**src/rtl/operand_fetch_pkg.sv**
```systemverilog
// Shared definitions for the operand fetch block: FSM state encoding and default widths
// (the default widths match the register file).
package operand_fetch_pkg;

    localparam int OF_DATA_WIDTH    = 32;
    localparam int OF_LOG2_NUM_REGS = 4;
    localparam int OF_TAG_WIDTH     = 8;
    localparam int OF_NUM_SRCS      = 3;

    typedef enum logic [1:0] {
        OF_IDLE  = 2'd0,
        OF_RD_AB = 2'd1,
        OF_RD_C  = 2'd2,
        OF_OUT   = 2'd3
    } of_state_e;

endpackage

```
**src/rtl/operand_fetch_if.sv**
```systemverilog
// Bundle of the decode request, register file read, writeback snoop and execute channels.
// The master modport is the operand fetch side; the slave modport is its environment.
interface operand_fetch_if
    import operand_fetch_pkg::*;
#(
    parameter int DATA_WIDTH    = OF_DATA_WIDTH,
    parameter int LOG2_NUM_REGS = OF_LOG2_NUM_REGS,
    parameter int TAG_WIDTH     = OF_TAG_WIDTH
);

    logic                     req_valid;
    logic                     req_ready;
    logic [TAG_WIDTH-1:0]     req_tag;
    logic [OF_NUM_SRCS-1:0]   req_src_en;
    logic [LOG2_NUM_REGS-1:0] req_src_a;
    logic [LOG2_NUM_REGS-1:0] req_src_b;
    logic [LOG2_NUM_REGS-1:0] req_src_c;

    logic [1:0]               rf_read_en;
    logic [LOG2_NUM_REGS-1:0] rf_raddr_0;
    logic [LOG2_NUM_REGS-1:0] rf_raddr_1;
    logic [DATA_WIDTH-1:0]    rf_rdata_0;
    logic [DATA_WIDTH-1:0]    rf_rdata_1;

    logic                     wb_en;
    logic [LOG2_NUM_REGS-1:0] wb_addr;
    logic [DATA_WIDTH-1:0]    wb_data;

    logic                     op_valid;
    logic                     op_ready;
    logic [TAG_WIDTH-1:0]     op_tag;
    logic [DATA_WIDTH-1:0]    op_a;
    logic [DATA_WIDTH-1:0]    op_b;
    logic [DATA_WIDTH-1:0]    op_c;

    modport master (
        input  req_valid, req_tag, req_src_en, req_src_a, req_src_b, req_src_c,
        input  rf_rdata_0, rf_rdata_1,
        input  wb_en, wb_addr, wb_data,
        input  op_ready,
        output req_ready,
        output rf_read_en, rf_raddr_0, rf_raddr_1,
        output op_valid, op_tag, op_a, op_b, op_c
    );

    modport slave (
        output req_valid, req_tag, req_src_en, req_src_a, req_src_b, req_src_c,
        output rf_rdata_0, rf_rdata_1,
        output wb_en, wb_addr, wb_data,
        output op_ready,
        input  req_ready,
        input  rf_read_en, rf_raddr_0, rf_raddr_1,
        input  op_valid, op_tag, op_a, op_b, op_c
    );

endinterface

```
**src/rtl/operand_fetch_bypass.sv**
```systemverilog
// Per-read-port operand select: register file data, or writeback data on a same-cycle hit.
// Forwarding is compiled in only when WB_BYPASS_EN is defined.
module operand_bypass #(
    parameter int DATA_WIDTH    = 32,
    parameter int LOG2_NUM_REGS = 4
) (
    input  logic                     en,
    input  logic [LOG2_NUM_REGS-1:0] raddr,
    input  logic [DATA_WIDTH-1:0]    rdata,
    input  logic                     wb_en,
    input  logic [LOG2_NUM_REGS-1:0] wb_addr,
    input  logic [DATA_WIDTH-1:0]    wb_data,
    output logic [DATA_WIDTH-1:0]    value
);

`ifdef WB_BYPASS_EN
    // The register file writes on the edge, so a same-cycle write is not yet visible on rdata.
    always_comb begin
        value = '0;
        if (en) begin
            value = (wb_en && (wb_addr == raddr)) ? wb_data : rdata;
        end
    end
`else
    logic unused_wb;
    assign unused_wb = ^{wb_en, wb_addr, wb_data};
    assign value     = en ? rdata : '0;
`endif

endmodule

```
**src/rtl/operand_fetch.sv**
```systemverilog
// Operand fetch: reads up to three sources over two register file ports and hands them to execute.
// Optional writeback forwarding is enabled with the WB_BYPASS_EN macro.
module operand_fetch
    import operand_fetch_pkg::*;
#(
    parameter int DATA_WIDTH    = OF_DATA_WIDTH,
    parameter int LOG2_NUM_REGS = OF_LOG2_NUM_REGS,
    parameter int TAG_WIDTH     = OF_TAG_WIDTH
) (
    input logic            clk,
    input logic            reset,
    operand_fetch_if.master bus
);

    of_state_e                state_q, state_d;
    logic [TAG_WIDTH-1:0]     tag_q, tag_d;
    logic [OF_NUM_SRCS-1:0]   src_en_q, src_en_d;
    logic [LOG2_NUM_REGS-1:0] src_a_q, src_a_d;
    logic [LOG2_NUM_REGS-1:0] src_b_q, src_b_d;
    logic [LOG2_NUM_REGS-1:0] src_c_q, src_c_d;
    logic [DATA_WIDTH-1:0]    op_a_q, op_a_d;
    logic [DATA_WIDTH-1:0]    op_b_q, op_b_d;
    logic [DATA_WIDTH-1:0]    op_c_q, op_c_d;

    logic                     rd_en_0, rd_en_1;
    logic [LOG2_NUM_REGS-1:0] rd_addr_0, rd_addr_1;
    logic [DATA_WIDTH-1:0]    sel_0, sel_1;
    logic                     req_ready;
    logic                     load;

    operand_bypass #(.DATA_WIDTH(DATA_WIDTH), .LOG2_NUM_REGS(LOG2_NUM_REGS)) u_bypass_0 (
        .en      (rd_en_0),
        .raddr   (rd_addr_0),
        .rdata   (bus.rf_rdata_0),
        .wb_en   (bus.wb_en),
        .wb_addr (bus.wb_addr),
        .wb_data (bus.wb_data),
        .value   (sel_0)
    );

    operand_bypass #(.DATA_WIDTH(DATA_WIDTH), .LOG2_NUM_REGS(LOG2_NUM_REGS)) u_bypass_1 (
        .en      (rd_en_1),
        .raddr   (rd_addr_1),
        .rdata   (bus.rf_rdata_1),
        .wb_en   (bus.wb_en),
        .wb_addr (bus.wb_addr),
        .wb_data (bus.wb_data),
        .value   (sel_1)
    );

    always_comb begin
        // NOTE: every signal gets a default before the case so no path leaves one unassigned (no latch).
        state_d   = state_q;
        tag_d     = tag_q;
        src_en_d  = src_en_q;
        src_a_d   = src_a_q;
        src_b_d   = src_b_q;
        src_c_d   = src_c_q;
        op_a_d    = op_a_q;
        op_b_d    = op_b_q;
        op_c_d    = op_c_q;
        rd_en_0   = 1'b0;
        rd_en_1   = 1'b0;
        rd_addr_0 = '0;
        rd_addr_1 = '0;
        req_ready = 1'b0;

        case (state_q)
            OF_IDLE: begin
                req_ready = !reset;
                if (bus.req_valid) state_d = OF_RD_AB;
            end
            OF_RD_AB: begin
                rd_en_0   = src_en_q[0];
                rd_en_1   = src_en_q[1];
                rd_addr_0 = src_en_q[0] ? src_a_q : '0;
                rd_addr_1 = src_en_q[1] ? src_b_q : '0;
                op_a_d    = sel_0;
                op_b_d    = sel_1;
                op_c_d    = '0;
                state_d   = src_en_q[2] ? OF_RD_C : OF_OUT;
            end
            OF_RD_C: begin
                rd_en_0   = src_en_q[2];
                rd_addr_0 = src_en_q[2] ? src_c_q : '0;
                op_c_d    = sel_0;
                state_d   = OF_OUT;
            end
            OF_OUT: begin
                req_ready = bus.op_ready && !reset;
                if (bus.op_ready) state_d = bus.req_valid ? OF_RD_AB : OF_IDLE;
            end
            default: state_d = OF_IDLE;
        endcase

        // A request is captured from IDLE, or from OUT in the same cycle as the execute handshake.
        load = bus.req_valid && req_ready;
        if (load) begin
            tag_d    = bus.req_tag;
            src_en_d = bus.req_src_en;
            src_a_d  = bus.req_src_a;
            src_b_d  = bus.req_src_b;
            src_c_d  = bus.req_src_c;
        end
    end

    always_ff @(posedge clk) begin
        // NOTE: state registers use non-blocking assignments so all of them update from pre-edge values.
        if (reset) begin
            state_q  <= OF_IDLE;
            tag_q    <= '0;
            src_en_q <= '0;
            src_a_q  <= '0;
            src_b_q  <= '0;
            src_c_q  <= '0;
            op_a_q   <= '0;
            op_b_q   <= '0;
            op_c_q   <= '0;
        end else begin
            state_q  <= state_d;
            tag_q    <= tag_d;
            src_en_q <= src_en_d;
            src_a_q  <= src_a_d;
            src_b_q  <= src_b_d;
            src_c_q  <= src_c_d;
            op_a_q   <= op_a_d;
            op_b_q   <= op_b_d;
            op_c_q   <= op_c_d;
        end
    end

    assign bus.req_ready  = req_ready;
    assign bus.rf_read_en = {rd_en_1, rd_en_0};
    assign bus.rf_raddr_0 = rd_addr_0;
    assign bus.rf_raddr_1 = rd_addr_1;
    assign bus.op_valid   = (state_q == OF_OUT);
    assign bus.op_tag     = tag_q;
    assign bus.op_a       = op_a_q;
    assign bus.op_b       = op_b_q;
    assign bus.op_c       = op_c_q;

endmodule
```
**src/flat_wrapper.sv**
```systemverilog
// flat-port wrapper written by rule: the top's interface ports become plain ports
module operand_fetch_flat import operand_fetch_pkg::*;
#(
    parameter int DATA_WIDTH    = OF_DATA_WIDTH,
    parameter int LOG2_NUM_REGS = OF_LOG2_NUM_REGS,
    parameter int TAG_WIDTH     = OF_TAG_WIDTH
)
  (clk, reset, bus_req_valid, bus_req_tag, bus_req_src_en, bus_req_src_a, bus_req_src_b, bus_req_src_c, bus_rf_rdata_0, bus_rf_rdata_1, bus_wb_en, bus_wb_addr, bus_wb_data, bus_op_ready, bus_req_ready, bus_rf_read_en, bus_rf_raddr_0, bus_rf_raddr_1, bus_op_valid, bus_op_tag, bus_op_a, bus_op_b, bus_op_c);
  operand_fetch_if #(.DATA_WIDTH(DATA_WIDTH), .LOG2_NUM_REGS(LOG2_NUM_REGS), .TAG_WIDTH(TAG_WIDTH)) bus_i ();
  input logic clk;
  input logic reset;
  input wire logic [$bits(bus_i.req_valid)-1:0] bus_req_valid;
  input wire logic [$bits(bus_i.req_tag)-1:0] bus_req_tag;
  input wire logic [$bits(bus_i.req_src_en)-1:0] bus_req_src_en;
  input wire logic [$bits(bus_i.req_src_a)-1:0] bus_req_src_a;
  input wire logic [$bits(bus_i.req_src_b)-1:0] bus_req_src_b;
  input wire logic [$bits(bus_i.req_src_c)-1:0] bus_req_src_c;
  input wire logic [$bits(bus_i.rf_rdata_0)-1:0] bus_rf_rdata_0;
  input wire logic [$bits(bus_i.rf_rdata_1)-1:0] bus_rf_rdata_1;
  input wire logic [$bits(bus_i.wb_en)-1:0] bus_wb_en;
  input wire logic [$bits(bus_i.wb_addr)-1:0] bus_wb_addr;
  input wire logic [$bits(bus_i.wb_data)-1:0] bus_wb_data;
  input wire logic [$bits(bus_i.op_ready)-1:0] bus_op_ready;
  output wire logic [$bits(bus_i.req_ready)-1:0] bus_req_ready;
  output wire logic [$bits(bus_i.rf_read_en)-1:0] bus_rf_read_en;
  output wire logic [$bits(bus_i.rf_raddr_0)-1:0] bus_rf_raddr_0;
  output wire logic [$bits(bus_i.rf_raddr_1)-1:0] bus_rf_raddr_1;
  output wire logic [$bits(bus_i.op_valid)-1:0] bus_op_valid;
  output wire logic [$bits(bus_i.op_tag)-1:0] bus_op_tag;
  output wire logic [$bits(bus_i.op_a)-1:0] bus_op_a;
  output wire logic [$bits(bus_i.op_b)-1:0] bus_op_b;
  output wire logic [$bits(bus_i.op_c)-1:0] bus_op_c;
  assign bus_i.req_valid = bus_req_valid;
  assign bus_i.req_tag = bus_req_tag;
  assign bus_i.req_src_en = bus_req_src_en;
  assign bus_i.req_src_a = bus_req_src_a;
  assign bus_i.req_src_b = bus_req_src_b;
  assign bus_i.req_src_c = bus_req_src_c;
  assign bus_i.rf_rdata_0 = bus_rf_rdata_0;
  assign bus_i.rf_rdata_1 = bus_rf_rdata_1;
  assign bus_i.wb_en = bus_wb_en;
  assign bus_i.wb_addr = bus_wb_addr;
  assign bus_i.wb_data = bus_wb_data;
  assign bus_i.op_ready = bus_op_ready;
  assign bus_req_ready = bus_i.req_ready;
  assign bus_rf_read_en = bus_i.rf_read_en;
  assign bus_rf_raddr_0 = bus_i.rf_raddr_0;
  assign bus_rf_raddr_1 = bus_i.rf_raddr_1;
  assign bus_op_valid = bus_i.op_valid;
  assign bus_op_tag = bus_i.op_tag;
  assign bus_op_a = bus_i.op_a;
  assign bus_op_b = bus_i.op_b;
  assign bus_op_c = bus_i.op_c;
  operand_fetch #(.DATA_WIDTH(DATA_WIDTH), .LOG2_NUM_REGS(LOG2_NUM_REGS), .TAG_WIDTH(TAG_WIDTH)) u_core (.clk(clk), .reset(reset), .bus(bus_i));
endmodule
```
**config.mk**
```make
export PLATFORM = asap7
export DESIGN_NAME = operand_fetch_flat
export DESIGN_NICKNAME = d
export VERILOG_FILES = /design/src/rtl/operand_fetch_pkg.sv /design/src/rtl/operand_fetch_if.sv /design/src/rtl/operand_fetch_bypass.sv /design/src/rtl/operand_fetch.sv /design/src/flat_wrapper.sv
export SDC_FILE = /design/constraint.sdc
export NUM_CORES = 1
export LEC_CHECK = 0
export BUFFER_PORTS_ARGS = -buffer_cell BUFx2_ASAP7_75t_R
export CAP_MARGIN = 20
export CORE_ASPECT_RATIO = 0.6
export CORE_MARGIN = 1
export CORE_UTILIZATION = 45
export CORNER = TC
export DETAILED_ROUTE_END_ITERATION = 10
export MAX_ROUTING_LAYER = M5
export PLACE_DENSITY = 0.74
export RECOVER_POWER = 50
export SYNTH_ARGS = -nofsm -noshare
export SYNTH_HDL_FRONTEND = slang
export SYNTH_HIERARCHICAL = 1
export SYNTH_MINIMUM_KEEP_SIZE = 0
export SYNTH_SLANG_ARGS = --single-unit
```
**constraint.sdc**
```tcl
# times in ps, capacitances in fF
create_clock -name clk -period 730 [get_ports clk]
set_input_delay 36.5 -clock clk [delete_from_list [all_inputs] [get_ports clk]]
set_output_delay 36.5 -clock clk [all_outputs]
set_load 1 [all_outputs]
```
**asap7_excerpts/config.mk**
```make
# Excerpt of asap7/config.mk
# The design's config.mk overrides what is set with ?=.
export DONT_USE_CELLS          = *x1p*_ASAP7* *xp*_ASAP7*
export DONT_USE_CELLS          += SDF* ICG*
export MIN_ROUTING_LAYER       ?= M2
export MIN_CLK_ROUTING_LAYER   ?= M4
export MAX_ROUTING_LAYER       ?= M7
```
**asap7_excerpts/tech.lef**
```lef
# Excerpt of asap7/lef/asap7_tech_1x_201209.lef
LAYER M2
  TYPE ROUTING ;
  DIRECTION HORIZONTAL ;
  WIDTH 0.018 ;
  PITCH 0.045 0.036 ;
END M2
LAYER M3
  TYPE ROUTING ;
  DIRECTION VERTICAL ;
  PITCH 0.036 ;
  WIDTH 0.018 ;
END M3
LAYER M4
  TYPE ROUTING ;
  DIRECTION HORIZONTAL ;
  PITCH 0.048 ;
  WIDTH 0.024 ;
END M4
LAYER M5
  TYPE ROUTING ;
  DIRECTION VERTICAL ;
  PITCH 0.048 ;
  WIDTH 0.024 ;
END M5
LAYER M6
  TYPE ROUTING ;
  DIRECTION HORIZONTAL ;
  PITCH 0.064 ;
  WIDTH 0.032 ;
END M6
LAYER M7
  TYPE ROUTING ;
  DIRECTION VERTICAL ;
  PITCH 0.064 ;
  WIDTH 0.032 ;
  TYPE ROUTING ;
  DIRECTION VERTICAL ;
END M7
# Excerpt of asap7/lef/asap7sc7p5t_28_R_1x_220121a.lef
SITE asap7sc7p5t
  CLASS CORE ;
  SIZE 0.054 BY 0.270 ;
END asap7sc7p5t
```
**asap7_excerpts/setRC.tcl**
```tcl
# Excerpt of asap7/setRC.tcl
# Resistance in kohm and capacitance in fF, per um of wire. Final timing uses extracted values instead.
set_layer_rc -layer M2 -resistance 4.62311E-02 -capacitance 1.84542E-01
set_layer_rc -layer M3 -resistance 3.63251E-02 -capacitance 1.53955E-01
set_layer_rc -layer M4 -resistance 2.03083E-02 -capacitance 1.89434E-01
set_layer_rc -layer M5 -resistance 1.93005E-02 -capacitance 1.71593E-01
set_layer_rc -layer M6 -resistance 1.18619E-02 -capacitance 1.76146E-01
set_layer_rc -layer M7 -resistance 1.25311E-02 -capacitance 1.47030E-01
set_wire_rc -signal -resistance 3.23151E-02 -capacitance 1.73323E-01
set_wire_rc -clock -resistance 5.13971E-02 -capacitance 1.44549E-01
```
**asap7_excerpts/cells.lib**
```liberty
/* Parts of the Liberty data used for synthesis and timing (excerpt, values as in the source).
   Cells: for some kinds of gate, the type with the most total area after synthesis of the first
   run. It also covers part of the worst setup path after layout of the first run. Some of that
   path's arcs have their delay table, with only the index points near the path's slews and loads.
   Where several tables fit an arc's edges, the slowest sets its delay; tables that set no delay on
   this path are left out. Units and nominal conditions, the same in each file, are given once.
   Everything else is left out. */
/* asap7/lib/NLDM/asap7sc7p5t_AO_RVT_TT_nldm_211120.lib.gz */
library (asap7sc7p5t_AO_RVT_TT_nldm_211120) {
  delay_model : table_lookup;
  capacitive_load_unit (1,ff);
  leakage_power_unit : "1pW";
  time_unit : "1ps";
  voltage_unit : "1V";
  nom_temperature : 25;
  nom_voltage : 0.7;
  operating_conditions (PVT_0P7V_25C) {
    process : 1;
    temperature : 25;
    voltage : 0.7;
  }
  lu_table_template (delay_template_7x7_x1) {
    variable_1 : input_net_transition;
    variable_2 : total_output_net_capacitance;
  }
  cell (AO21x1_ASAP7_75t_R) {
    area : 0.08748;
    pin (Y) {
      direction : output;
      function : "(A1 * A2) + (B)";
      timing () {
        related_pin : "B";
        timing_sense : positive_unate;
        timing_type : combinational;
        when : "(!A1 * A2)";
        cell_rise (delay_template_7x7_x1) {
          index_1 ("40, 80, 160, 320");
          index_2 ("11.52, 23.04");
          values ( \
            "65.9805, 111.4", \
            "71.7842, 117.224", \
            "79.2972, 124.937", \
            "88.9844, 134.457" \
          );
        }
      }
    }
    pin (A1) {
      direction : input;
      capacitance : 0.556025;
      rise_capacitance : 0.556025;
      fall_capacitance : 0.547479;
    }
    pin (A2) {
      direction : input;
      capacitance : 0.57002;
      rise_capacitance : 0.57002;
      fall_capacitance : 0.56961;
    }
    pin (B) {
      direction : input;
      capacitance : 0.570737;
      rise_capacitance : 0.56451;
      fall_capacitance : 0.570737;
    }
  }
}
/* asap7/lib/NLDM/asap7sc7p5t_INVBUF_RVT_TT_nldm_220122.lib.gz */
library (asap7sc7p5t_INVBUF_RVT_TT_nldm_211120) {
  lu_table_template (delay_template_7x7_x1) {
    variable_1 : input_net_transition;
    variable_2 : total_output_net_capacitance;
  }
  cell (BUFx2_ASAP7_75t_R) {
    area : 0.0729;
    pin (Y) {
      direction : output;
      function : "A";
      timing () {
        related_pin : "A";
        timing_sense : positive_unate;
        timing_type : combinational;
        cell_rise (delay_template_7x7_x1) {
          index_1 ("10, 20, 40, 80, 160, 320");
          index_2 ("1.44, 2.88, 5.76, 11.52, 23.04, 46.08, 92.16");
          values ( \
            "18.9382, 22.2233, 28.3809, 39.8884, 62.7182, 108.327, 199.436", \
            "22.2077, 25.515, 31.5351, 43.0399, 65.9169, 111.526, 202.637", \
            "27.6291, 31.04, 37.1229, 48.6769, 71.4952, 117.088, 208.215", \
            "34.9755, 38.488, 44.615, 56.2311, 79.1033, 124.755, 215.846", \
            "44.65, 48.4698, 54.6971, 66.3408, 89.2373, 135.164, 226.117", \
            "56.8816, 61.3067, 67.9985, 79.7046, 102.412, 148.057, 239.265" \
          );
        }
      }
    }
    pin (A) {
      direction : input;
      capacitance : 0.534279;
      rise_capacitance : 0.534279;
      fall_capacitance : 0.53423;
    }
  }
}
/* asap7/lib/NLDM/asap7sc7p5t_OA_RVT_TT_nldm_211120.lib.gz */
library (asap7sc7p5t_OA_RVT_TT_nldm_211120) {
  cell (OA211x2_ASAP7_75t_R) {
    area : 0.11664;
    leakage_power () {
      value : 158.446;
    }
    pin (Y) {
      direction : output;
      function : "(A1 * B * C) + (A2 * B * C)";
    }
    pin (A1) {
      direction : input;
      capacitance : 0.488092;
      rise_capacitance : 0.483123;
      fall_capacitance : 0.488092;
    }
    pin (A2) {
      direction : input;
      capacitance : 0.516908;
      rise_capacitance : 0.516651;
      fall_capacitance : 0.516908;
    }
    pin (B) {
      direction : input;
      capacitance : 0.393812;
      rise_capacitance : 0.393812;
      fall_capacitance : 0.387549;
    }
    pin (C) {
      direction : input;
      capacitance : 0.404454;
      rise_capacitance : 0.404454;
      fall_capacitance : 0.395856;
    }
  }
}
/* asap7/lib/NLDM/asap7sc7p5t_SEQ_RVT_TT_nldm_220123.lib */
library (asap7sc7p5t_SEQ_RVT_TT_nldm_220123) {
  lu_table_template (delay_template_7x7) {
    variable_1 : input_net_transition;
    variable_2 : total_output_net_capacitance;
  }
  cell (DFFHQNx1_ASAP7_75t_R) {
    area : 0.2916;
    leakage_power () {
      value : 229.737;
    }
    pin (QN) {
      direction : output;
      function : "IQN";
      timing () {
        related_pin : "CLK";
        timing_sense : non_unate;
        timing_type : rising_edge;
        cell_rise (delay_template_7x7) {
          index_1 ("10, 20");
          index_2 ("11.52, 23.04");
          values ( \
            "98.3684, 144.016", \
            "101.628, 147.28" \
          );
        }
      }
    }
    pin (CLK) {
      direction : input;
      capacitance : 0.474736;
      rise_capacitance : 0.474467;
      fall_capacitance : 0.474736;
    }
    pin (D) {
      direction : input;
      capacitance : 0.558822;
      rise_capacitance : 0.558822;
      fall_capacitance : 0.555706;
    }
    ff (IQN,IQNN) {
      clocked_on : "CLK";
      next_state : "!D";
    }
  }
}
/* asap7/lib/NLDM/asap7sc7p5t_SIMPLE_RVT_TT_nldm_211120.lib.gz */
library (asap7sc7p5t_SIMPLE_RVT_TT_nldm_211120) {
  lu_table_template (delay_template_7x7_x1) {
    variable_1 : input_net_transition;
    variable_2 : total_output_net_capacitance;
  }
  cell (AND2x2_ASAP7_75t_R) {
    area : 0.08748;
    leakage_power () {
      value : 149.786;
    }
    pin (Y) {
      direction : output;
      function : "(A * B)";
      timing () {
        related_pin : "B";
        timing_sense : positive_unate;
        timing_type : combinational;
        cell_rise (delay_template_7x7_x1) {
          index_1 ("40, 80, 160, 320");
          index_2 ("1.44, 2.88, 5.76, 11.52, 23.04");
          values ( \
            "29.1856, 32.8519, 39.2134, 50.9233, 73.883", \
            "35.9253, 39.6315, 46.0417, 57.8838, 80.9535", \
            "44.7857, 48.6958, 55.1477, 66.9493, 90.0904", \
            "55.5272, 59.9823, 66.7524, 78.5316, 101.355" \
          );
        }
      }
    }
    pin (A) {
      direction : input;
      capacitance : 0.483326;
      rise_capacitance : 0.483326;
      fall_capacitance : 0.470103;
    }
    pin (B) {
      direction : input;
      capacitance : 0.526322;
      rise_capacitance : 0.526025;
      fall_capacitance : 0.526322;
    }
  }
  cell (OR3x1_ASAP7_75t_R) {
    area : 0.08748;
    leakage_power () {
      value : 98.7865;
    }
    pin (Y) {
      direction : output;
      function : "(A) + (B) + (C)";
    }
    pin (A) {
      direction : input;
      capacitance : 0.591509;
      rise_capacitance : 0.591509;
      fall_capacitance : 0.589412;
    }
    pin (B) {
      direction : input;
      capacitance : 0.553062;
      rise_capacitance : 0.541743;
      fall_capacitance : 0.553062;
    }
    pin (C) {
      direction : input;
      capacitance : 0.553348;
      rise_capacitance : 0.540973;
      fall_capacitance : 0.553348;
    }
  }
}
```
# Word level (Yosys, flattened, before mapping)
# Index checks and enable logic that the tools add are counted.
# totals
register_bits	121
inputBits	128
output_inout_bits	116
word_cells	36
# op_classes
eq_ne	5
n_mux	16
n_reduce_logical	6
# op_table
op	n
32-bit 2-to-1 mux	2
32-bit one-hot mux with 2 select lines	1
4-bit 2-to-1 mux	4
2-bit one-hot mux with 4 select lines	1
4-bit one-hot mux with 2 select lines	1
2-bit equality test, second input constant	2
2-bit 2-to-1 mux	2
2-bit inequality test, second input constant	2
1-bit one-hot mux with 2 select lines	2
1-bit 2-to-1 mux	3
2-bit by 1-bit equality test with 1-bit output, second input constant	1
1-bit logical AND	2
2-bit logical NOT	1
2-bit AND reduction	1
2-bit nonzero test	1
1-bit logical NOT	1

# Longest topological paths before layout
# Gate-level depths: netlist of the first run.
# depth
depth_word	4
mapped_depth	11
depth_no_buf	8

# By module
# Netlist of the first run, hierarchy kept.
# by_module_without_submodules
mod	instances	cells_per_inst	area_per_inst_um2	seq_area_each_um2
operand_fetch	1	624	77.799	35.284
operand_bypass	2	35	3.237	0.000

# Worst setup path before layout of the first run
# Ideal clock, no wire load.
# synth_path
kind	register to register
from	register u_core.state_q[1]
to	register u_core.op_c_q[22] (netlist: u_core/bus.op_c[22])
setup_time_ps	17.2
arrival_time_ps	327.4
t_required_ps	712.8
slack_ps	385.4
path_stages_with_launch	11
path_buffers	2
period_less_slack_ps	344.6
path_cell_list	DFFHQNx1 -> INVx1 -> BUFx2 -> AND2x2 -> AO22x1 -> BUFx6f -> AND2x2 -> AND2x2 -> AO21x1 -> AO22x1 -> AND2x2
# synth_via
elab_chain_cells	4
elab_cells_between_ends	6
cone_classes	eq/ne (2); mux (3); reduce/logical (1)
# synth_lines
item	line	text
start, declared	operand_fetch.sv:15	of_state_e state_q, state_d;
start signal, assigned	operand_fetch.sv:120	state_q <= state_d;
2-bit equality test / 2-bit by 1-bit equality test with 1-bit output (equally long branches)	operand_fetch.sv:68	case (state_q)
1-bit one-hot mux with 2 select lines (*)	operand_fetch.sv:68	
named net u_core.rd_en_0	operand_fetch.sv:25	logic rd_en_0, rd_en_1;
32-bit 2-to-1 mux (*)	operand_fetch_bypass.sv:27	assign value = en ? rdata : '0;
named net u_core.sel_0[22]	operand_fetch.sv:27	logic [DATA_WIDTH-1:0] sel_0, sel_1;
32-bit one-hot mux with 2 select lines (*)	operand_fetch.sv:68	
end signal, assigned	operand_fetch.sv:128	op_c_q <= op_c_d;
end, declared	operand_fetch.sv:23	logic [DATA_WIDTH-1:0] op_c_q, op_c_d;
# Mark *: on every way through the listed nets, which the timed path passes. The rest lies on a longest branch.
# A chain may end at the register's enable or synchronous reset.

# Worst setup path after layout of the first run
# layout_path
from	register u_core.state_q[0]
to	output port bus_req_ready
# layout_via
elab_chain_cells	2
elab_cells_between_ends	3
cone_classes	eq/ne (1); mux (1); reduce/logical (1)
# layout_lines
item	line	text
2-bit equality test / 2-bit logical NOT (equally long branches)	operand_fetch.sv:68	
1-bit one-hot mux with 2 select lines (*)	operand_fetch.sv:68	
end, declared	flat_wrapper.sv:24	output wire logic [$bits(bus_i.req_ready)-1:0] bus_req_ready;
# Mark *: on every way between the ends. The rest lies on a longest branch, timed or not.

# The excerpt's cells in the synthesized netlist of the first run
# synth_cell_usage
cell	n	total_area_um2
DFFHQNx1	121	35.284
AND2x2	126	11.022
OA211x2	90	10.498
OR3x1	66	5.774
AO21x1	53	4.636
BUFx2	49	3.572
types not in the excerpt (14)	189	13.486
all cells	694	84.272

# Slew, load and delay along the final worst setup path of the first run
# Loads are pin plus wire capacitance. Wire resistance can move a delay away from a plain table lookup.
# layout_path_start
kind	register to output
launch_clk_at_ps	81.4
# layout_arcs
cell	pins	edge_in_out	wire_delay_in_ps	in_slew_ps	fanout	load_cap_fF	cell_delay_ps
DFFHQNx1	CLK->QN	rise->rise	0.0	14.3	28	21.15	134.2
BUFx2	A->Y	rise->rise	1.3	204.3	33	24.79	93.4
AND2x2	B->Y	rise->rise	1.5	122.1	32	20.76	79.2
AO21x1	B->Y	rise->rise	1.1	103.1	26	21.25	107.5
AND2x2	B->Y	rise->rise	6.6	204.3	1	0.86	46.1
BUFx2	A->Y	rise->rise	0.1	15.1	1	1.30	20.2
# layout_capture
arrival_time_ps	572.7
t_required_ps	693.5
slack_ps	120.8

==> reports/results.ini, run 1 <==
[clocking]
clockBufferDepth=2
htreeDepth=4
root_buffer=BUFx4
cts_tree=done
cts_setup_buffers=0
cts_buffers=17
clock_latency_ps=82
cts_sinks=121
clk_pin_slew_worst_paths_ps=15

[placement]
dp_cells=920
dpl.hpwl_um=1343
gp_congestion=0.5746
port_buffers=206
dp_slack_ps=246.7

[sta]
hold_violations=0
slew_viol_final=0
fin_skew_ps=5.167
clock.fmax_mhz=1641
worst_pin_slew_ps=249.7
finalSetupViolations=0
worst_slack_ps=120.8
holdWs_ps=4.074
slew_headroom_pct=21.96
tns_ps=0
timing.final.crit_share_pct=83.45
layout_min_cycle_time_ps=609.2
rsz0062_at_grt=false

[job]
maxCapViolCount=0

[logic_synthesis]
synth_top_flop_cell=DFFHQNx1
async_flop_share_pct=0
avgSynthCellArea_um2=0.1214
yosysTopAreaCellShare_pct=41.87
synth_area_um2=84.27
yosysSeqAreaShare_pct=41.87
syn-num-nets=822
synth_cells=694
ys_types=20
ys_top_cells_by_area=DFFHQNx1 (42%), AND2x2 (13%), OA211x2 (12%)
ys_top_cells_by_count=AND2x2 (126), INVx1 (123), DFFHQNx1 (121)
yosys_warnings=35
post-synth-top-count-cell=AND2x2
synth-seq-cells=121
synth.largest_area_cell=DFFHQNx1

[setup_path]
worst-setup-path-type=reg -> out
worst_setup_path_start_kind=register
r2r_setup_slack_ps=168
cp.arrival_ps=573
rr_startpoint=u_core/state_q[0]$_SDFFE_PP0P_
worstPathMaxFanout=33
crit_path_end_kind=output pin
r2r_end=u_core/bus.op_tag[6]$_SDFFE_PP0P_
ff2ff_path_depth=5
crit_required_ps=694

[finish]
num-fill-cells=971
final_cell_count_no_fill=1001
n_antenna_cell=0
fin_util_pct=58.60
multi_input_area_um2=38.20
ff_latch_area_um2=35.28
drive_above_1_share_pct=56.43
syn2layout_area_growth_pct=25.59
final_nets=1040

[detailed_routing]
wl_per_cell_um=2.011
m2_length_um=852
maxUsedRoutingLayer=M5
wl_m4_um=219
wl_m3_um=861
drtIter0Drc=256
drt_first_pass_iters=4
drc=0
dr_total_vias=6763
wirelength_um=2013
ant_nets=0
viasPerCell=6.756

[status]
outcome=complete, no violations

[grt]
grt_overflow=0
grt_pass1_vias=6158
gr-usage-all-layers_pct=12.73
grt_start_max_net_pins=70
grt_pass1_wl_um=3119

[die]
io-pin-count=244
die_y_um=12.60
start_util_pct=46.66
num_rows=38
coreArea_um2=180.6
die_area_um2=247.8
dieWidth_um=19.67

[power_and_ir_drop]
p_leak_nw=105.8
powerDensity_nw_per_um2=5372
ir_drop_mv=2.229

[min_path]
hold_path.class=in -> reg
worstHoldPathCells=3
hp-start=bus_req_tag[6]
whs_endpoint=u_core/bus.op_tag[6]$_SDFFE_PP0P_

state kept, by name, indices dropped and copies added, names as in the netlist:
name,cells
u_core/src_c_q,4
u_core/bus.op_tag,8
u_core/bus.op_c,32
u_core/state_q,2
u_core/src_en_q,3
u_core/src_b_q,4
u_core/bus.op_b,32
u_core/bus.op_a,32
u_core/src_a_q,4
report_power, final:
part,leakage [nW],total (mW),internal (mW),switching (mW)
combinational,70.7,0.111,0.0576,0.0529
sequential,27.0,0.227,0.221,0.00637
clock,8.13,0.231,0.140,0.0910
critical path: stages (launching register included):
cell and delay, ps:
DFFHQNx1 134, BUFx2 93, AND2x2 79, AO21x1 107, AND2x2 46, BUFx2 20
layout by cell type, fill, tap and decap left out, drive strengths merged:
master,n
AO21,53
AND2,127
AO22,29
AO33,4
AO32,1
INV,134
BUF,283
OR3,66
DFFHQN,121
NOR2,8
AOI21,1
OA21,3
OA211,90
NAND2,5
cell families (layout without fill, tap and decap cells):
family / Yosys count / count (layout) / share of synthesized area (%)
DFF: 121 / 121 / 41.87
buffers and inverters: 186 / 417 / 12.73
AOI/OAI and AO/OA: 181 / 181 / 23.81
and+or+nand+nor: 206 / 206 / 21.59
cell type report:
| type | count | share of cell area [%] |
|---|---|---|
| Inverter | 124 | 5.166 |
| Timing Repair Buffer | 261 | 18.03 |
| Multi-Input combinational cell | 387 | 36.09 |
| Clock inverter | 10 | 0.8954 |
| Clock buffer | 22 | 4.381 |
| Tap cell | 76 | 2.094 |
| Sequential cell | 121 | 33.34 |
per-layer routing:
metal | up-vias | track usage, %
M1 | 2723 | -
M2 | 3455 | 24.03
M3 | 451 | 16.83
M4 | 134 | 4.288
M5 | 0 | 3.154
M6 | 0 | -
M7 | - | -
how the worst max path moves through the flow:
stage | start | endpoint | slack (ps) | depth (start not counted)
2_1_floorplan | u_core/state_q[1]$_SDFFE_PP0P_ | u_core/bus.op_c[22]$_SDFFE_PP0P_ | 385 | 10
3_3_place_gp | u_core/state_q[0]$_SDFFE_PP0P_ | u_core/bus.op_c[4]$_SDFFE_PP0P_ | 244 | 8
3_5_place_dp | u_core/state_q[0]$_SDFFE_PP0P_ | u_core/bus.op_c[7]$_SDFFE_PP0P_ | 247 | 8
4_1_cts | u_core/state_q[0]$_SDFFE_PP0P_ | bus_req_ready | 205 | 5
5_1_grt | u_core/state_q[0]$_SDFFE_PP0P_ | bus_req_ready | 94 | 5
6_report | u_core/state_q[0]$_SDFFE_PP0P_ | bus_req_ready | 121 | 5
per-stage QoR:
stage,power (mW),instance area [µm²]
finish,0.5685,105.8
floorplan,0.3151,84.27
global route,0.5833,105.8
detailed placement,0.3395,96.78
global placement,0.3390,96.78
CTS,0.5708,105.6
timing repair:
| action | 4_1_cts | 5_1_grt |
|---|---|---|
| gates resized for setup | 0 | 0 |
| endpoints found under the hold margin | 26 | 5 |
| hold buffers | 44 | 5 |
(Power assumes the default switching activity.)
==> run 2, diff against run 1 <==
clock period = 600 ps   (was 730 ps; I/O delays follow)
==> reports/results.ini, run 2 (synthesized netlist as in run 1, its figures left out) <==
[clocking]
cts_tree=done
cts_setup_buffers=0  ; unchanged
clk_pin_slew_worst_paths_ps=15  ; about the same
htreeDepth=4  ; unchanged
cts_sinks=121  ; unchanged
clockBufferDepth=2  ; unchanged
clock_latency_ps=83  ; about the same
root_buffer=BUFx4
cts_buffers=17  ; unchanged

[detailed_routing]
viasPerCell=6.777  ; +0.31%
drt_first_pass_iters=4  ; unchanged
dr_total_vias=6811  ; +0.71%
wirelength_um=2000  ; -0.65%
drc=0  ; unchanged
wl_per_cell_um=1.990  ; -1.0%
ant_nets=0  ; unchanged
drtIter0Drc=208  ; -19%

[die]
start_util_pct=46.66  ; unchanged
num_rows=38  ; unchanged
coreArea_um2=180.6  ; unchanged
dieWidth_um=19.67  ; unchanged
die_area_um2=247.8  ; unchanged
die_y_um=12.60  ; unchanged
io-pin-count=244  ; unchanged

[sta]
rsz0062_at_grt=false
timing.final.crit_share_pct=80.75
finalSetupViolations=0  ; unchanged
layout_min_cycle_time_ps=484.5
slew_headroom_pct=27.70  ; +5.7 points
worst_pin_slew_ps=231.4  ; -18.34 ps
tns_ps=0  ; unchanged
slew_viol_final=0  ; unchanged
clock.fmax_mhz=2064
hold_violations=0  ; unchanged
fin_skew_ps=6.311  ; +1.144 ps

[power_and_ir_drop]
netSwitchingFraction_pct=22.88  ; -3.5 points
p_leak_nw=110.5  ; +4.4%
p_total_mw=0.8021  ; +41%
powerDensity_nw_per_um2=7388  ; +38%
pwr-share-seq_pct=34.4  ; -5.6 points
pwr-share-comb_pct=16.8  ; -2.6 points
p_sw_mw=0.1836  ; +22%
ir_drop_mv=2.421  ; +8.6%
p_int_mw=0.6184  ; +48%
clkPwrFrac_pct=48.7  ; +8.1 points

[placement]
gp_congestion=0.5902  ; +2.7%
dpl.hpwl_um=1321  ; -1.7%
dp_cells=921  ; +0.11%
port_buffers=206  ; unchanged

[finish]
n_antenna_cell=0  ; unchanged
final_cell_count_no_fill=1005  ; +0.40%
multi_input_area_um2=38.14  ; -0.15%
num-fill-cells=969  ; -0.21%
fin_util_pct=60.11  ; +1.5 points
syn2layout_area_growth_pct=28.82
ff_latch_area_um2=35.28  ; unchanged
layout_common_cells=BUFx2 (260), AND2x2 (127), INVx1 (121), DFFHQNx1 (121), OA211x2 (90)
final_nets=1045  ; +0.48%
drive_above_1_share_pct=56.51  ; +0.080 points
final_common_cell=BUFx2

[min_path]
hp-start=bus_rf_rdata_0[31]
whs_endpoint=u_core/bus.op_c[31]$_SDFFE_PP0P_
hold_path.class=in -> reg
worstHoldPathCells=5  ; +2

[setup_path]
ff2ff_path_depth=5  ; unchanged
r2r_setup_slack_ps=131  ; -37 ps
crit_path_end_kind=output pin
rr_startpoint=u_core/state_q[0]$_SDFFE_PP0P_
worst_setup_path_start_kind=register
worst-setup-path-type=reg -> out
crit_required_ps=570  ; -124 ps
r2r_end=u_core/src_b_q[3]$_SDFFE_PP0P_
worstPathMaxFanout=32  ; -3.0%
cp.arrival_ps=455  ; -118 ps

[job]
maxCapViolCount=0  ; unchanged

[grt]
grt_pass1_wl_um=3148  ; +0.93%
grt_pass1_vias=6339  ; +2.9%
grt_overflow=0  ; unchanged
grt_start_max_net_pins=74  ; +5.7%
gr-usage-all-layers_pct=12.74  ; about the same

[status]
outcome=complete, no violations

## run 2: cell count changes in the layout (fill, tap and decap cells not counted), sizes merged
cell / change
INV: -7
BUF: +11
## run 2: worst max path at each step
stage                                   startpoint  slack (ps)  depth (start not counted)                                to
floorplan           u_core/state_q[1]$_SDFFE_PP0P_         255                         10  u_core/bus.op_c[22]$_SDFFE_PP0P_
global placement    u_core/state_q[0]$_SDFFE_PP0P_         175                          7  u_core/bus.op_c[12]$_SDFFE_PP0P_
detailed placement  u_core/state_q[0]$_SDFFE_PP0P_         174                          7  u_core/bus.op_c[12]$_SDFFE_PP0P_
CTS                 u_core/state_q[0]$_SDFFE_PP0P_         159                          3                 bus_rf_read_en[1]
global route        u_core/state_q[0]$_SDFFE_PP0P_          96                          3                 bus_rf_read_en[0]
finish              u_core/state_q[0]$_SDFFE_PP0P_         115                          5                     bus_req_ready
## run 2: area by class of cell
class | count | share of cell area [%]
multi-input combinational | 387 | 35.13
sequential | 121 | 32.50
timing repair buffer | 266 | 17.94
clock buffer | 28 | 7.024
inverter | 124 | 5.036
tap | 76 | 2.041
clock inverter | 3 | 0.3223
## run 2: layer usage
layer	part of all wire, %	GRT usage, %	up-vias	wire (µm)
M5	3.9	3.006	0	78
M1	-	-	2732	-
M7	0	-	-	0
M2	43	24.43	3468	863
M3	42	16.76	476	838
M6	0	-	0	0
M4	11	4.051	135	221
## run 2: through the flow
stage               area (µm²)  setup slack [ps]  hold WS, ps
finish                   108.6             115.5        9.811
floorplan                84.27             255.4        24.71
global placement         96.87             175.3        49.96
global route             108.6             95.96        7.084
CTS                      108.7             158.5        7.209
detailed placement       96.87             174.2        49.29
## run 2: worst max-delay path, cell delays in order, from the launching register on
cell	delay, ps
DFFHQNx1	140
AND2x2	82
AO21x1	30
BUFx2	53
AND2x2	36
BUFx2	19
## run 2: power by group through the flow
stage	Combinational [mW]	Sequential, mW	Clock [mW]
finish	0.135	0.276	0.391
detailed placement	0.129	0.284	0
floorplan	0.102	0.282	0
CTS	0.136	0.277	0.393
global route	0.142	0.277	0.402
global placement	0.129	0.284	0
## run 2: repair_timing
item                                   in CTS  in global routing
resized for setup                           0                  0
hold buffers                               53                  0
endpoints found under the hold margin      26                  0
setup endpoints to repair                   0                  0
==> run 3, diff against run 2 <==
PLACE_DENSITY = 0.77   (was 0.74)
clock period = 420 ps   (was 600 ps; I/O delays follow)
==> reports/results.ini, run 3 (synthesized netlist as in run 1, its figures left out) <==
[status]
outcome=complete, no violations

[sta]
clock.fmax_mhz=2513
finalSetupViolations=0  ; unchanged
slew_headroom_pct=22.87  ; -4.8 points
worst_pin_slew_ps=246.8  ; +15.43 ps
layout_min_cycle_time_ps=397.9
slew_viol_final=0  ; unchanged
hold_violations=0  ; unchanged
holdWs_ps=4.354  ; -5.457 ps
fin_skew_ps=5.780  ; -0.5316 ps
timing.final.crit_share_pct=94.75
rsz0062_at_grt=false
worst_slack_ps=22.07  ; -93.42 ps
tns_ps=0  ; unchanged

[detailed_routing]
wl_per_cell_um=1.986  ; -0.19%
drc=0  ; unchanged
ant_nets=0  ; unchanged
drtIter0Drc=245  ; +18%
drt_first_pass_iters=4  ; unchanged
dr_total_vias=6827  ; +0.23%
wirelength_um=2028  ; +1.4%
viasPerCell=6.687  ; -1.3%

[clocking]
clock_latency_ps=83  ; about the same
ctsResizeCount=0  ; unchanged
cts_tree=done
cts_sinks=121  ; unchanged
cts_buffers=17  ; unchanged
htreeDepth=4  ; unchanged
clockBufferDepth=2  ; unchanged
root_buffer=BUFx4
clk_pin_slew_worst_paths_ps=15  ; about the same

[setup_path]
crit_required_ps=399  ; -171 ps
slowest_stage=DFFHQNx2
cp_slowest_stage_delay_ps=67  ; -73 ps
worst_setup_path_start_kind=register
path_cells=BUFx3 -> AND2x4 -> AO21x1 -> BUFx3 -> AND2x2 -> BUFx2
crit_buf_inv=3  ; +1
cp_top_family=buffers and inverters
worstPathMaxFanout=32  ; unchanged
crit_top_cell=BUFx3
cp.arrival_ps=377  ; -78 ps
crit_path_end_kind=output pin
worst-setup-path-type=reg -> out

[die]
die_y_um=12.60  ; unchanged
io-pin-count=244  ; unchanged
num_rows=38  ; unchanged
die_area_um2=247.8  ; unchanged
coreArea_um2=180.6  ; unchanged
start_util_pct=46.66  ; unchanged
dieWidth_um=19.67  ; unchanged

[power_and_ir_drop]
pwr-share-comb_pct=20.4  ; +3.6 points
p_leak_nw=107.8  ; -2.4%
pwr-share-seq_pct=40.2  ; +5.8 points
p_int_mw=0.7346  ; +19%
clkPwrFrac_pct=39.4  ; -9.3 points
p_sw_mw=0.2435  ; +33%
ir_drop_mv=2.659  ; +9.9%
p_total_mw=0.9782  ; +22%
powerDensity_nw_per_um2=9102  ; +23%
netSwitchingFraction_pct=24.89  ; +2.0 points

[placement]
port_buffers=206  ; unchanged
dpl.hpwl_um=1319  ; -0.13%
dp_slack_ps=72.13  ; -102.1 ps
gp_congestion=0.5844  ; -0.98%

[finish]
num-fill-cells=949  ; -2.1%
fin_util_pct=59.50  ; -0.61 points
final_nets=1062  ; +1.6%
syn2layout_area_growth_pct=27.53
layout_common_cells=BUFx2 (275), AND2x2 (126), INVx1 (122)
n_antenna_cell=0  ; unchanged
final_common_cell=BUFx2
drive_above_1_share_pct=57.25  ; +0.74 points

[grt]
grt_pass1_vias=6311  ; -0.44%
grt_pass1_wl_um=3147  ; about the same
gr-usage-all-layers_pct=12.76  ; +0.028 points
grt_start_max_net_pins=96  ; +30%
grt_overflow=0  ; unchanged

[job]
maxCapViolCount=0  ; unchanged

[min_path]
hold_path.class=in -> reg

[run 3: changes by cell type in the layout (fill, tap and decap cells not counted), moves of 2 or more]
cell	delta
BUFx24	-8
BUFx6f	+2
BUFx10	+4
BUFx2	+15
INVx3	+4
INVx6	-3
[run 3: stage by stage]
stage / cells / area [µm²]
finish: 1021 / 107.5
global route: 1021 / 107.5
CTS: 1008 / 106.6
detailed placement: 924 / 97.37
global placement: 924 / 97.37
floorplan: 694 / 84.27
[run 3: layout make-up]
type,instances,area [µm²],area share (%)
well taps,76,2.216,2.062
clock inverters,4,0.2916,0.2713
flip-flops and latches,121,35.30,32.85
inverters,124,5.453,5.074
multi-input cells,387,38.20,35.54
clock buffers,26,5.001,4.653
repair buffers,283,21.01,19.55
[run 3: timing repair]
item,4_1_cts,5_1_grt
setup buffers,0,0
endpoints found under the hold margin,26,13
hold buffers,54,13
endpoints found under the setup margin,0,0
[run 3: final timing paths]
check                           cells past startpoint  slack (ps)                                to                             start
worst max-delay path                                6          22                     bus_req_ready    u_core/state_q[0]$_SDFFE_PP0P_
worst min-delay path                                4           4    u_core/src_a_q[3]$_SDFFE_PP0P_                  bus_req_src_a[3]
worst max register to register                      9          65   u_core/bus.op_c[5]$_SDFFE_PP0P_    u_core/state_q[1]$_SDFFE_PP0P_
worst min register to register                      2          76  u_core/bus.op_b[28]$_SDFFE_PP0P_  u_core/bus.op_b[28]$_SDFFE_PP0P_
[run 3: worst reg2reg max path, stage by stage, from the launching register on]
cell and delay [ps]:
DFFHQNx1 67, INVx1 24, AND2x2 35, AO22x1 57, BUFx6f 41, AND2x2 35, AND2x2 19, AO21x1 22
AO22x1 26, AND2x2 22
[run 3: power groups by stage]
stage | Clock (mW) | Combinational, mW | Sequential [mW]
after CTS | 0.389 | 0.197 | 0.393
final | 0.385 | 0.200 | 0.393
after global routing | 0.402 | 0.209 | 0.394
after global placement | 0 | 0.187 | 0.403
after detailed placement | 0 | 0.188 | 0.403
after floorplan | 0 | 0.145 | 0.402
[run 3: per-layer routing]
| metal | GRT usage, % | up-vias | routed length (µm) |
|---|---|---|---|
| M7 | - | - | 0 |
| M6 | - | 0 | 0 |
| M5 | 3.303 | 0 | 82 |
| M4 | 5.281 | 134 | 256 |
| M3 | 16.89 | 486 | 861 |
| M2 | 23.03 | 3442 | 828 |
| M1 | - | 2765 | - |
